### src/rtl/registro_temp.sv
// Temperature sample register: valid/ready intake, 2^PROM_LOG2 moving average,
// out-of-range persistence counter and silent-sensor timeout.
module registro_temp #(
  parameter int TEMP_BAJO    = 180,
  parameter int TEMP_ALTO    = 259,
  parameter int TEMP_INICIAL = 220,
  parameter int PROM_LOG2    = 2,
  parameter int TIMEOUT      = 1000
) (
  input  logic               clk,
  input  logic               arst,
  input  logic signed [10:0] temp_in,
  input  logic               temp_valid,
  output logic               temp_ready,
  output logic signed [10:0] temp_registrado,
  output logic [2:0]         contador_fuera_rango,
  output logic               dato_nuevo,
  output logic               falla_sensor
);

  localparam int W  = 1 << PROM_LOG2;
  localparam int SW = 11 + PROM_LOG2;
  localparam int TW = $clog2(TIMEOUT + 1);
  localparam logic signed [10:0] BAJO = 11'(TEMP_BAJO);
  localparam logic signed [10:0] ALTO = 11'(TEMP_ALTO);

  typedef enum logic [1:0] {LLENADO, OPERA, PUBLICA, FALLA} estado_t;

  estado_t                estado_q, estado_d;
  logic signed [10:0]     win_q [W];
  logic signed [10:0]     win_d [W];
  logic [PROM_LOG2-1:0]   ptr_q, ptr_d;
  logic signed [SW-1:0]   sum_q, sum_d;
  logic [PROM_LOG2:0]     fill_q, fill_d;
  logic [TW-1:0]          timer_q, timer_d;
  logic signed [10:0]     temp_q, temp_d;
  logic [2:0]             cnt_q, cnt_d;
  logic                   lado_q, lado_d;   // 1 = last excursion was high
  logic                   dato_q, dato_d;

  logic                   acepta;
  logic signed [10:0]     avg;
  logic                   fuera_bajo, fuera_alto;

  assign temp_ready = (estado_q != PUBLICA);
  assign acepta     = temp_valid && temp_ready;
  assign avg        = 11'(sum_q >>> PROM_LOG2);
  assign fuera_bajo = (avg < BAJO);
  assign fuera_alto = (avg > ALTO);

  always_comb begin
    estado_d = estado_q;
    win_d    = win_q;
    ptr_d    = ptr_q;
    sum_d    = sum_q;
    fill_d   = fill_q;
    timer_d  = timer_q;
    temp_d   = temp_q;
    cnt_d    = cnt_q;
    lado_d   = lado_q;
    dato_d   = 1'b0;
    unique case (estado_q)
      LLENADO, OPERA: begin
        if (acepta) begin
          sum_d        = sum_q + SW'(temp_in) - SW'(win_q[ptr_q]);
          win_d[ptr_q] = temp_in;
          ptr_d        = ptr_q + PROM_LOG2'(1);
          timer_d      = '0;
          if (estado_q == OPERA) begin
            estado_d = PUBLICA;
          end else begin
            fill_d = fill_q + (PROM_LOG2 + 1)'(1);
            if (fill_q == (PROM_LOG2 + 1)'(W - 1)) estado_d = PUBLICA;
          end
        end else if (timer_q == TW'(TIMEOUT - 1)) begin
          // accept takes priority over expiry on the same edge
          estado_d = FALLA;
          timer_d  = '0;
        end else begin
          timer_d = timer_q + TW'(1);
        end
      end
      PUBLICA: begin
        temp_d   = avg;
        dato_d   = 1'b1;
        estado_d = OPERA;
        if (!fuera_bajo && !fuera_alto) begin
          cnt_d = '0;
        end else begin
          if (cnt_q != 3'd0 && lado_q == fuera_alto)
            cnt_d = (cnt_q == 3'd7) ? 3'd7 : cnt_q + 3'd1;
          else
            cnt_d = 3'd1;
          lado_d = fuera_alto;
        end
      end
      FALLA: begin
        if (acepta) begin
          for (int unsigned i = 0; i < W; i++) win_d[i] = '0;
          win_d[0] = temp_in;
          ptr_d    = PROM_LOG2'(1);
          sum_d    = SW'(temp_in);
          fill_d   = (PROM_LOG2 + 1)'(1);
          timer_d  = '0;
          estado_d = LLENADO;
        end
      end
      default: estado_d = LLENADO;
    endcase
  end

  always_ff @(posedge clk or posedge arst) begin
    if (arst) begin
      estado_q <= LLENADO;
      for (int unsigned i = 0; i < W; i++) win_q[i] <= '0;
      ptr_q    <= '0;
      sum_q    <= '0;
      fill_q   <= '0;
      timer_q  <= '0;
      temp_q   <= 11'(TEMP_INICIAL);
      cnt_q    <= '0;
      lado_q   <= 1'b0;
      dato_q   <= 1'b0;
    end else begin
      estado_q <= estado_d;
      win_q    <= win_d;
      ptr_q    <= ptr_d;
      sum_q    <= sum_d;
      fill_q   <= fill_d;
      timer_q  <= timer_d;
      temp_q   <= temp_d;
      cnt_q    <= cnt_d;
      lado_q   <= lado_d;
      dato_q   <= dato_d;
    end
  end

  assign temp_registrado      = temp_q;
  assign contador_fuera_rango = cnt_q;
  assign dato_nuevo           = dato_q;
  assign falla_sensor         = (estado_q == FALLA);

endmodule

### config.mk
export PLATFORM = ihp-sg13g2
export DESIGN_NAME = registro_temp
export DESIGN_NICKNAME = d
export VERILOG_FILES = /design/src/rtl/registro_temp.sv
export SDC_FILE = /design/constraint.sdc
export NUM_CORES = 1
export LEC_CHECK = 0
export ABC_AREA = 1
export ABC_CLOCK_PERIOD_IN_PS = 3800
export BUFFER_PORTS_ARGS = -buffer_cell sg13g2_buf_2
export CAP_MARGIN = 30
export CELL_PAD_IN_SITES_DETAIL_PLACEMENT = 1
export CELL_PAD_IN_SITES_GLOBAL_PLACEMENT = 1
export CORE_AREA = 20 20 153 156
export CTS_CLUSTER_DIAMETER = 100
export DETAILED_ROUTE_END_ITERATION = 8
export DIE_AREA = 0 0 173 176
export HOLD_SLACK_MARGIN = 0.02
export PLACE_DENSITY = 0.85
export SLEW_MARGIN = 20
export SYNTH_ARGS = -nofsm -noshare
export SYNTH_HDL_FRONTEND = slang
export SYNTH_SLANG_ARGS = --single-unit
### constraint.sdc
create_clock -name clk -period 3.8 [get_ports clk]
set_clock_uncertainty 0.2 [all_clocks]
set_input_delay 0.76 -clock clk [delete_from_list [all_inputs] [get_ports clk]]
set_output_delay 0.76 -clock clk [all_outputs]
set_load 0.1 [all_outputs]
=== After elaboration in Yosys (flattened, before gate mapping) ===
Cells that the tools add are included.
W data, S select, Z words.

* Flip-flop bits (word level): 90
* Bits of input ports: 14
* Output and inout port bits: 17
* Logic and storage cells: 86

* Add/subtract/negate cells: 6
* Order comparisons: 4
* Eq/ne operators: 13
* Mux-type cells: 33
* Bitwise logic cells: 2
* Reduce and logical (&&, ||, !) cells: 15

{| class="wikitable"
|+ Operators with widths
! operator !! count
|-
| $mux W44 || 2
|-
| $pmux W44 S2 || 1
|-
| $bwmux W44 || 1
|-
| $mux W11 || 3
|-
| $mux W10 || 3
|-
| $mux W13 || 2
|-
| $pmux W13 S2 || 1
|-
| $bmux W11 S2 || 1
|-
| $demux W11 S2 || 1
|-
| $pmux W10 S2 || 1
|-
| $mux W3 || 6
|-
| $mux W2 || 7
|-
| $add A13 B11 Y13 || 1
|-
| $sub A13 B11 Y13 || 1
|-
| $gt A11 B10 Y1 const B || 1
|-
| $lt A11 B9 Y1 const B || 1
|-
| $add A10 B1 Y10 const B || 1
|-
| $eq A10 B10 Y1 const B || 1
|-
| $add A3 B1 Y3 const B || 2
|-
| $ne A2 B2 Y1 const B || 3
|-
| $pmux W2 S3 || 1
|-
| $pmux W3 S2 || 1
|-
| $reduce_and A3 Y1 || 2
|-
| $eq A2 B2 Y1 const B || 2
|-
| other kinds (22) || 27
|}

=== Depth between registers and ports, before layout ===
Gate-level depths: netlist of the first run.

* Word-level depth: 8
* Depth in mapped cells: 29
* Mapped depth without buffers: 28

=== Worst setup path before layout of the first run ===
Ideal clock, no wire load.

* Path type: input to register
* Start point: input temp_in[1]
* End point: register sum_q[11]
* Setup time: 122 ps
* Arrival: 2065 ps
* Required time: 3478 ps
* Path slack: 1413 ps
* Cell stages on the path: 23
* Buffers on the path: 0
* Cells stage by stage: inv_1 > nand2_1 > nand3_1 > nand2_1 > nor2_1 > a21oi_2 > o21ai_1 > nand2_2 > nand2_2 > nand2_2 > nand2_2 > nand2_2 > nand2_2 > nand2_2 > nand2_2 > nand2_2 > nand2_2 > nand3_1 > nand2_2 > nand2_2 > nand2_2 > nand3_1 > a21oi_2

* Cells in the longest elaborated chain, start to end: 4

{| class="wikitable"
|+ Ends and longest elaborated chain
! what !! RTL line !! source
|-
| start, declared || 12 || <nowiki>input logic signed [10:0] temp_in,</nowiki>
|-
| $add A13 B11 Y13 || 65 || <nowiki>sum_d = sum_q + SW'(temp_in) - SW'(win_q[ptr_q]);</nowiki>
|-
| $sub A13 B11 Y13 || 65 ||
|-
| $mux W13 || 64 || <nowiki>if (acepta) begin</nowiki>
|-
| $pmux W13 S2 || 62 || <nowiki>unique case (estado_q)</nowiki>
|-
| end signal, assigned || 128 || <nowiki>sum_q <= sum_d;</nowiki>
|-
| end, declared || 33 || <nowiki>logic signed [SW-1:0] sum_q, sum_d;</nowiki>
|}

Every way passes these cells. The select of a mux whose other input is x is not followed.
A chain may end at the register's enable or synchronous reset.

=== Final worst setup path of the first run ===
* Start point: register ptr_q[1]
* End point: register sum_q[11]

* Cells in the longest elaborated chain, start to end: 7

{| class="wikitable"
|+ Ends and longest elaborated chain
! what !! RTL line !! source
|-
| start, declared || 32 || <nowiki>logic [PROM_LOG2-1:0] ptr_q, ptr_d;</nowiki>
|-
| start signal, assigned || 127 || <nowiki>ptr_q <= ptr_d;</nowiki>
|-
| $not A2 Y3 (implied by the code) || 65 ||
|-
| $bmux W11 S2 || 65 ||
|-
| $mux W11 (implied by the code) (2 in a row) || 65 ||
|-
| $sub A13 B11 Y13 || 65 ||
|-
| $mux W13 || 64 ||
|-
| $pmux W13 S2 || 62 ||
|}

Every way passes these cells. The select of a mux whose other input is x is not followed.

==> reports/results.ini, run 1 <==
[status]
status = complete, but fails checks
violations = max-fanout violations

[timing]
finalSetupViolCount = 0
period_share_pct = 71.0
worstMarginPinSlew_ps = 327
maxSlewHeadroom_pct = 87.0
final_hold_viol_count = 0
drv_fanout = 1
rsz0062_at_grt = no
fmax_ghz = 0.371
slew_violations = 0
tns_ps = 0
final.min_clock_period_ps = 2700

[global_route]
antenna_found_initial = 0
overflow = 0
first_global_vias = 4424
grt_max_degree = 17
grt_first_pass_wirelength_um = 28400
grt_use_total_pct = 7.98

[worst_setup_path]
worstSetupEndpointType = flop
cp-start-kind = flop
required_ps = 3810
path_common_cell = nand2_2
crit_cells = 26
r2r_start = ptr_q[1]
cp_num_buf_inv = 3
cp_data_arrival_time_ps = 2710
cp_max_fo = 8
critPathTopFamily = simple AND/OR/NAND/NOR gates
max_stage_delay_ps = 220
r2r_cells = 26
crit_path_top_delay_cell = dfrbpq_1
crit_type = flop to flop
r2r_slack_ps = 1100
r2r-end = sum_q[11]

[detailed_routing]
postRouteAntennaNets = 0
drt-pass1-iter-count = 4
dr.first_iter.drc_count = 177
vias = 4263
vias_per_cell = 6.26
wl_per_cell_um = 25.7
drc = 0
wl_um = 17500

[pwr]
switching_share_pct = 38.0
p_int_mw = 2.83
pwr-share-seq_pct = 42.4
p_switching_mw = 1.74
power_per_cell_area_nw_per_um2 = 467
clkPwrFrac_pct = 12.4
ir_drop_mv = 4.86
p_leak_nw = 457
combinationalPowerShare_pct = 45.1

[place]
dpl.hpwl_um = 13500
place_area_um2 = 9350
place.port_buffers = 30
gp_congestion = 0.502

[synth]
synth_most_common_cell = nand2_1
yosys_warnings = 1
syn_avg_cell_area_um2 = 14.8
yosys.cell_types.count = 28
synthFlopType = dfrbpq_1
syn_area_um2 = 9050
syn_nets = 625
synth_top_cells_by_count = 110 x nand2_1, 90 x dfrbpq_1, 87 x o21ai_1
yosys-top-cells-area = dfrbpq_1 49%, nand2_1 8.8%, o21ai_1 8.7%
synth-seq-cells = 90
postSynthCellCount = 611
synth_top_cell_by_area = dfrbpq_1
yosysSeqAreaShare_pct = 48.7
yosysTopAreaCellShare_pct = 48.7

[cells_and_area]
drive_above_1_share_pct = 11.3
fin_util_pct = 55.8
diodes = 0
finish.net_count = 691
nFillCells = 1244
areaGrowthSynthToFinish_pct = 8.04
stdcell_area_um2 = 9770

[clock_tree]
cts_resized = 0
cts_max_path_buffers = 2
cts.clk_slew.worst_paths_ps = 40
cts_tree = done
numCtsBuffers = 17
hold_buffers = 0
clk-insertion-delay-late_ps = 330
cts_root_buffer = buf_4
h-tree-depth = 4
cts_num_sinks = 90
post-cts-setup-buffer-count = 0

[die]
die_area_um2 = 30400
start_util_pct = 51.6
coreArea_um2 = 17500
die_h_um = 176
rows = 35
nWellTaps = 0
chipWidth_um = 173
io_pins = 31

[job]
cap_viol_max_count = 0

[hold_path]
worstHoldPathCells = 2
hold_class = flop to flop
whs_endpoint = win_q[5]
hold_start = win_q[5]

sequential cells by signal, indices dropped and copies added (netlist names):
signal	cells
contador_fuera_rango	3
dato_nuevo	1
estado_q	2
fill_q	3
lado_q	1
ptr_q	2
sum_q	13
temp_registrado	11
timer_q	10
win_q	44
layer usage:
layer	vias up	wire length [um]	GRT usage, %
Metal5	-	39	0
Metal2	1968	9670	21.3
Metal4	10	425	0.406
Metal1	2212	-	-
Metal3	73	7350	11.6
worst register-to-register path, stage delays in order (launching register included):
cell and delay [ps]:
dfrbpq_1 220, buf_1 200, nand2_2 140, inv_2 50, buf_1 190, a22oi_1 110, and2_1 130, xnor2_1 110
nand2b_1 110, nand2_1 50, xnor2_1 150, nand2_2 80, nand2_2 60, nand2_2 50, nand2_2 50, nand2_2 50
nand2_2 50, nand2_2 50, nand2_2 40, nand2_2 50, nand2_2 40, nand3_1 110, nand2_2 60, nand2_2 50
nand2_2 30, nand3_1 90, a21oi_2 70
per-stage QoR:
step	power (mW)	instances	hold WS [ps]	setup slack [ps]
finish	4.57	681	88.9	1100
global route	4.86	681	106	815
CTS	4.58	681	92.4	1120
detailed placement	4.00	658	81.6	1070
global placement	3.90	658	77.4	1220
floorplan	3.61	611	65.8	1080
cell type report:
class	count	area (um^2)	area share [%]
clock buffers	17	392	4.01
clock inverters	6	32.7	0.334
inverters	63	376	3.84
multi-input cells	434	4000	40.9
flip-flops and latches	90	4410	45.1
repair buffers	71	570	5.83
layout by cell type, fill, tap and decap left out, types with 2 or more instances in the layout:
| master | n |
|---|---|
| inv_2 | 2 |
| o21ai_1 | 87 |
| inv_1 | 66 |
| a21o_1 | 8 |
| a22oi_1 | 17 |
| nor3_1 | 12 |
| buf_2 | 30 |
| mux2_1 | 3 |
| xor2_1 | 10 |
| nand2b_1 | 12 |
| and2_1 | 15 |
| buf_8 | 16 |
| a21oi_1 | 34 |
| nand2_1 | 110 |
| xnor2_1 | 19 |
| a21oi_2 | 2 |
| nor2b_1 | 16 |
| a221oi_1 | 3 |
| nand2_2 | 22 |
| buf_1 | 41 |
| nand3_1 | 24 |
| nor2_2 | 3 |
| dfrbpq_1 | 90 |
| nor2_1 | 35 |
power groups by stage:
stage | logic [mW] | clock network (mW) | registers [mW]
floorplan | 1.57 | 0 | 2.04
global placement | 1.96 | 0 | 1.94
detailed placement | 2.05 | 0 | 1.95
CTS | 2.06 | 0.580 | 1.94
global route | 2.28 | 0.613 | 1.97
finish | 2.06 | 0.568 | 1.94
how the worst max path moves through the flow:
stage,from,endpoint,slack [ps]
global placement,temp_in[2],sum_q[11],1220
detailed placement,temp_in[2],sum_q[11],1070
global route,ptr_q[1],sum_q[11],810
finish,ptr_q[1],sum_q[11],1100
floorplan,arst,contador_fuera_rango[0],1080
CTS,ptr_q[1],sum_q[11],1120
logic make-up after synthesis:
logic type      Yosys count  synth area share [%]
flops                    90                  48.7
buf+inv                  87                  7.10
simple gates            251                  22.8
xor+xnor                 29                  4.65
compound gates          151                  16.1
mux                       3                 0.602
Power figures use the tool's default switching activity.
==> inputs of run 2 (changes only) <==
- ABC_CLOCK_PERIOD_IN_PS: 3800 -> 2800
- CORE_AREA: 20 20 153 156 -> 20 20 159 162
- DIE_AREA: 0 0 173 176 -> 0 0 179 182
- PLACE_DENSITY: 0.85 -> 0.78
- clock period: 3.8 -> 2.8 ns (I/O delays scaled with it)
==> run 2 against run 1 <==
Against the previous run:
- the flow still finishes with violations (max-fanout violations)
- setup slack got worse by 880 ps
- sequential power increased by 36%
- count of clock-buffer cells in the layout did not move
- non-clock buffer count grew 1
- via count fell by 0.68%
- fmax up 4.6%
- largest power group unchanged
- sequential share of layout area shrank 1.6 points
- register-to-register slack worse by 880 ps
- die area increased by 7.0%
- final cell count increased by 0.15%
- cell area grew 3.8%
- critical endpoint unchanged
==> reports/results.ini, run 2 (synthesized netlist as in run 1, its figures left out) <==
[die]
die_h_um = 182
io_pins = 31
coreArea_um2 = 18900
start_util_pct = 47.9
rows = 36
chipWidth_um = 179
nWellTaps = 0
die_area_um2 = 32600

[clock_tree]
cts_tree = done
cts_max_path_buffers = 2
numCtsBuffers = 17
cts_root_buffer = buf_8
cts.clk_slew.worst_paths_ps = 30
cts_num_sinks = 90
clk-insertion-delay-late_ps = 300
h-tree-depth = 4
hold_buffers = 0

[timing]
tns_ps = 0
finalSetupViolCount = 0
slew_violations = 0
period_share_pct = 92.1
rsz0062_at_grt = no
final.min_clock_period_ps = 2580
final_hold_viol_count = 0
worstMarginPinSlew_ps = 394
drv_fanout = 1
maxSlewHeadroom_pct = 84.3
fmax_ghz = 0.388

[hold_path]
hold_class = flop to flop
hold_start = win_q[11]

[global_route]
first_global_vias = 4533
grt_first_pass_wirelength_um = 28800
grt_use_total_pct = 7.56
overflow = 0
grt_max_degree = 17
antenna_found_initial = 0

[cells_and_area]
fin_util_pct = 53.7
mostFrequentLayoutCells = 110 x nand2_1, 89 x dfrbpq_1, 87 x o21ai_1
largest_register_ffs = 44
diodes = 0
final_cell_count_no_fill = 682
regMostFlops = win_q
areaGrowthSynthToFinish_pct = 12.1
finish.net_count = 692
drive_above_1_share_pct = 11.6
mostFrequentLayoutCell = nand2_1
nFillCells = 1287

[place]
place.port_buffers = 30
post-place-cells = 659
dpl.hpwl_um = 14000
gp_congestion = 0.476

[worst_setup_path]
cp-start-kind = flop
r2r_slack_ps = 220
crit_type = flop to flop
r2r_start = ptr_q[1]
cp_data_arrival_time_ps = 2550
cp_max_fo = 6
worstSetupEndpointType = flop
r2r_cells = 25
startpoint = ptr_q[1]
r2r-end = sum_q[11]
required_ps = 2770
crit_path_end = sum_q[11]

[detailed_routing]
postRouteAntennaNets = 0
drc = 0
wl_per_cell_um = 26.0
wl_um = 17700
dr.first_iter.drc_count = 180
drt-pass1-iter-count = 4
vias = 4234
vias_per_cell = 6.21

[status]
status = complete, but fails checks
violations = max-fanout violations

[pwr]
p_leak_nw = 536
total_power_mw = 6.72
power_per_cell_area_nw_per_um2 = 662
ir_drop_mv = 14.1

[job]
cap_viol_max_count = 0

==> run 2: cell types whose count changed in the layout (fill, tap and decap cells not counted) <==
cell      change
buf_16       +16
buf_4         -1
buf_2         +1
buf_8        -15
dfrbpq_1      -1
dfrbpq_2      +1
==> run 2: timing repair <==
| item | 4_1_cts | 5_1_grt |
|---|---|---|
| endpoints found under the setup margin | 0 | 2 |
| setup buffers | 0 | 0 |
| resized for setup | 0 | 1 |
==> run 2: how the worst min path moves through the flow <==
stage                     slack, ps        end  cells past startpoint
after global routing            110   win_q[8]                      2
after floorplan                  70   win_q[0]                      2
final                            90  win_q[11]                      2
after CTS                        90  win_q[10]                      2
after detailed placement         80  win_q[13]                      2
after global placement           80  win_q[13]                      2
==> run 2: critical path: stages, from the launching register on <==
cell and delay [ps]:
dfrbpq_1 240, buf_2 150, nand2_2 90, o21ai_1 200, nor2_2 100, nand2_2 40
nand3_1 120, nand3_1 100, nand2_2 80, o21ai_1 190, nand2_2 90, nand2_2 50
nand2_2 50, nand2_2 50, nand2_2 50, nand2_2 50, nand2_2 50, nand2_2 40
nand2_2 50, nand2_2 40, nand3_1 110, nand2_2 60, nand2_2 50, nand2_2 30
nand3_1 90, a21oi_2 90
==> run 2: through the flow <==
step	instance area [um^2]	hold slack, ps	worst slack (ps)
after floorplan	9050	65.8	277
after global placement	9360	78.5	355
after detailed placement	9360	81.6	162
after CTS	10100	92.0	157
after global routing	10100	107	31.0
final	10100	91.0	220
==> run 2: report_power, final <==
group	switching [mW]	internal [mW]	total [mW]
sequential	0.220	2.42	2.64
combinational	1.83	0.988	2.82
clock	0.394	0.861	1.26
==> run 2: layout make-up <==
cell class | instances | area (um^2) | share of cell area (%)
Clock inverter | 6 | 32.7 | 0.322
Multi-Input combinational cell | 434 | 4000 | 39.4
Clock buffer | 17 | 749 | 7.39
Inverter | 63 | 376 | 3.70
Sequential cell | 90 | 4410 | 43.5
Timing Repair Buffer | 72 | 579 | 5.71
==> run 2: routing by layer <==
layer / up-vias / track usage [%] / wire [um]
Metal1: 2208 / - / -
Metal2: 1961 / 19.3 / 9640
Metal3: 65 / 11.7 / 7670
Metal4: 0 / 0 / 429
Metal5: - / 0 / 0
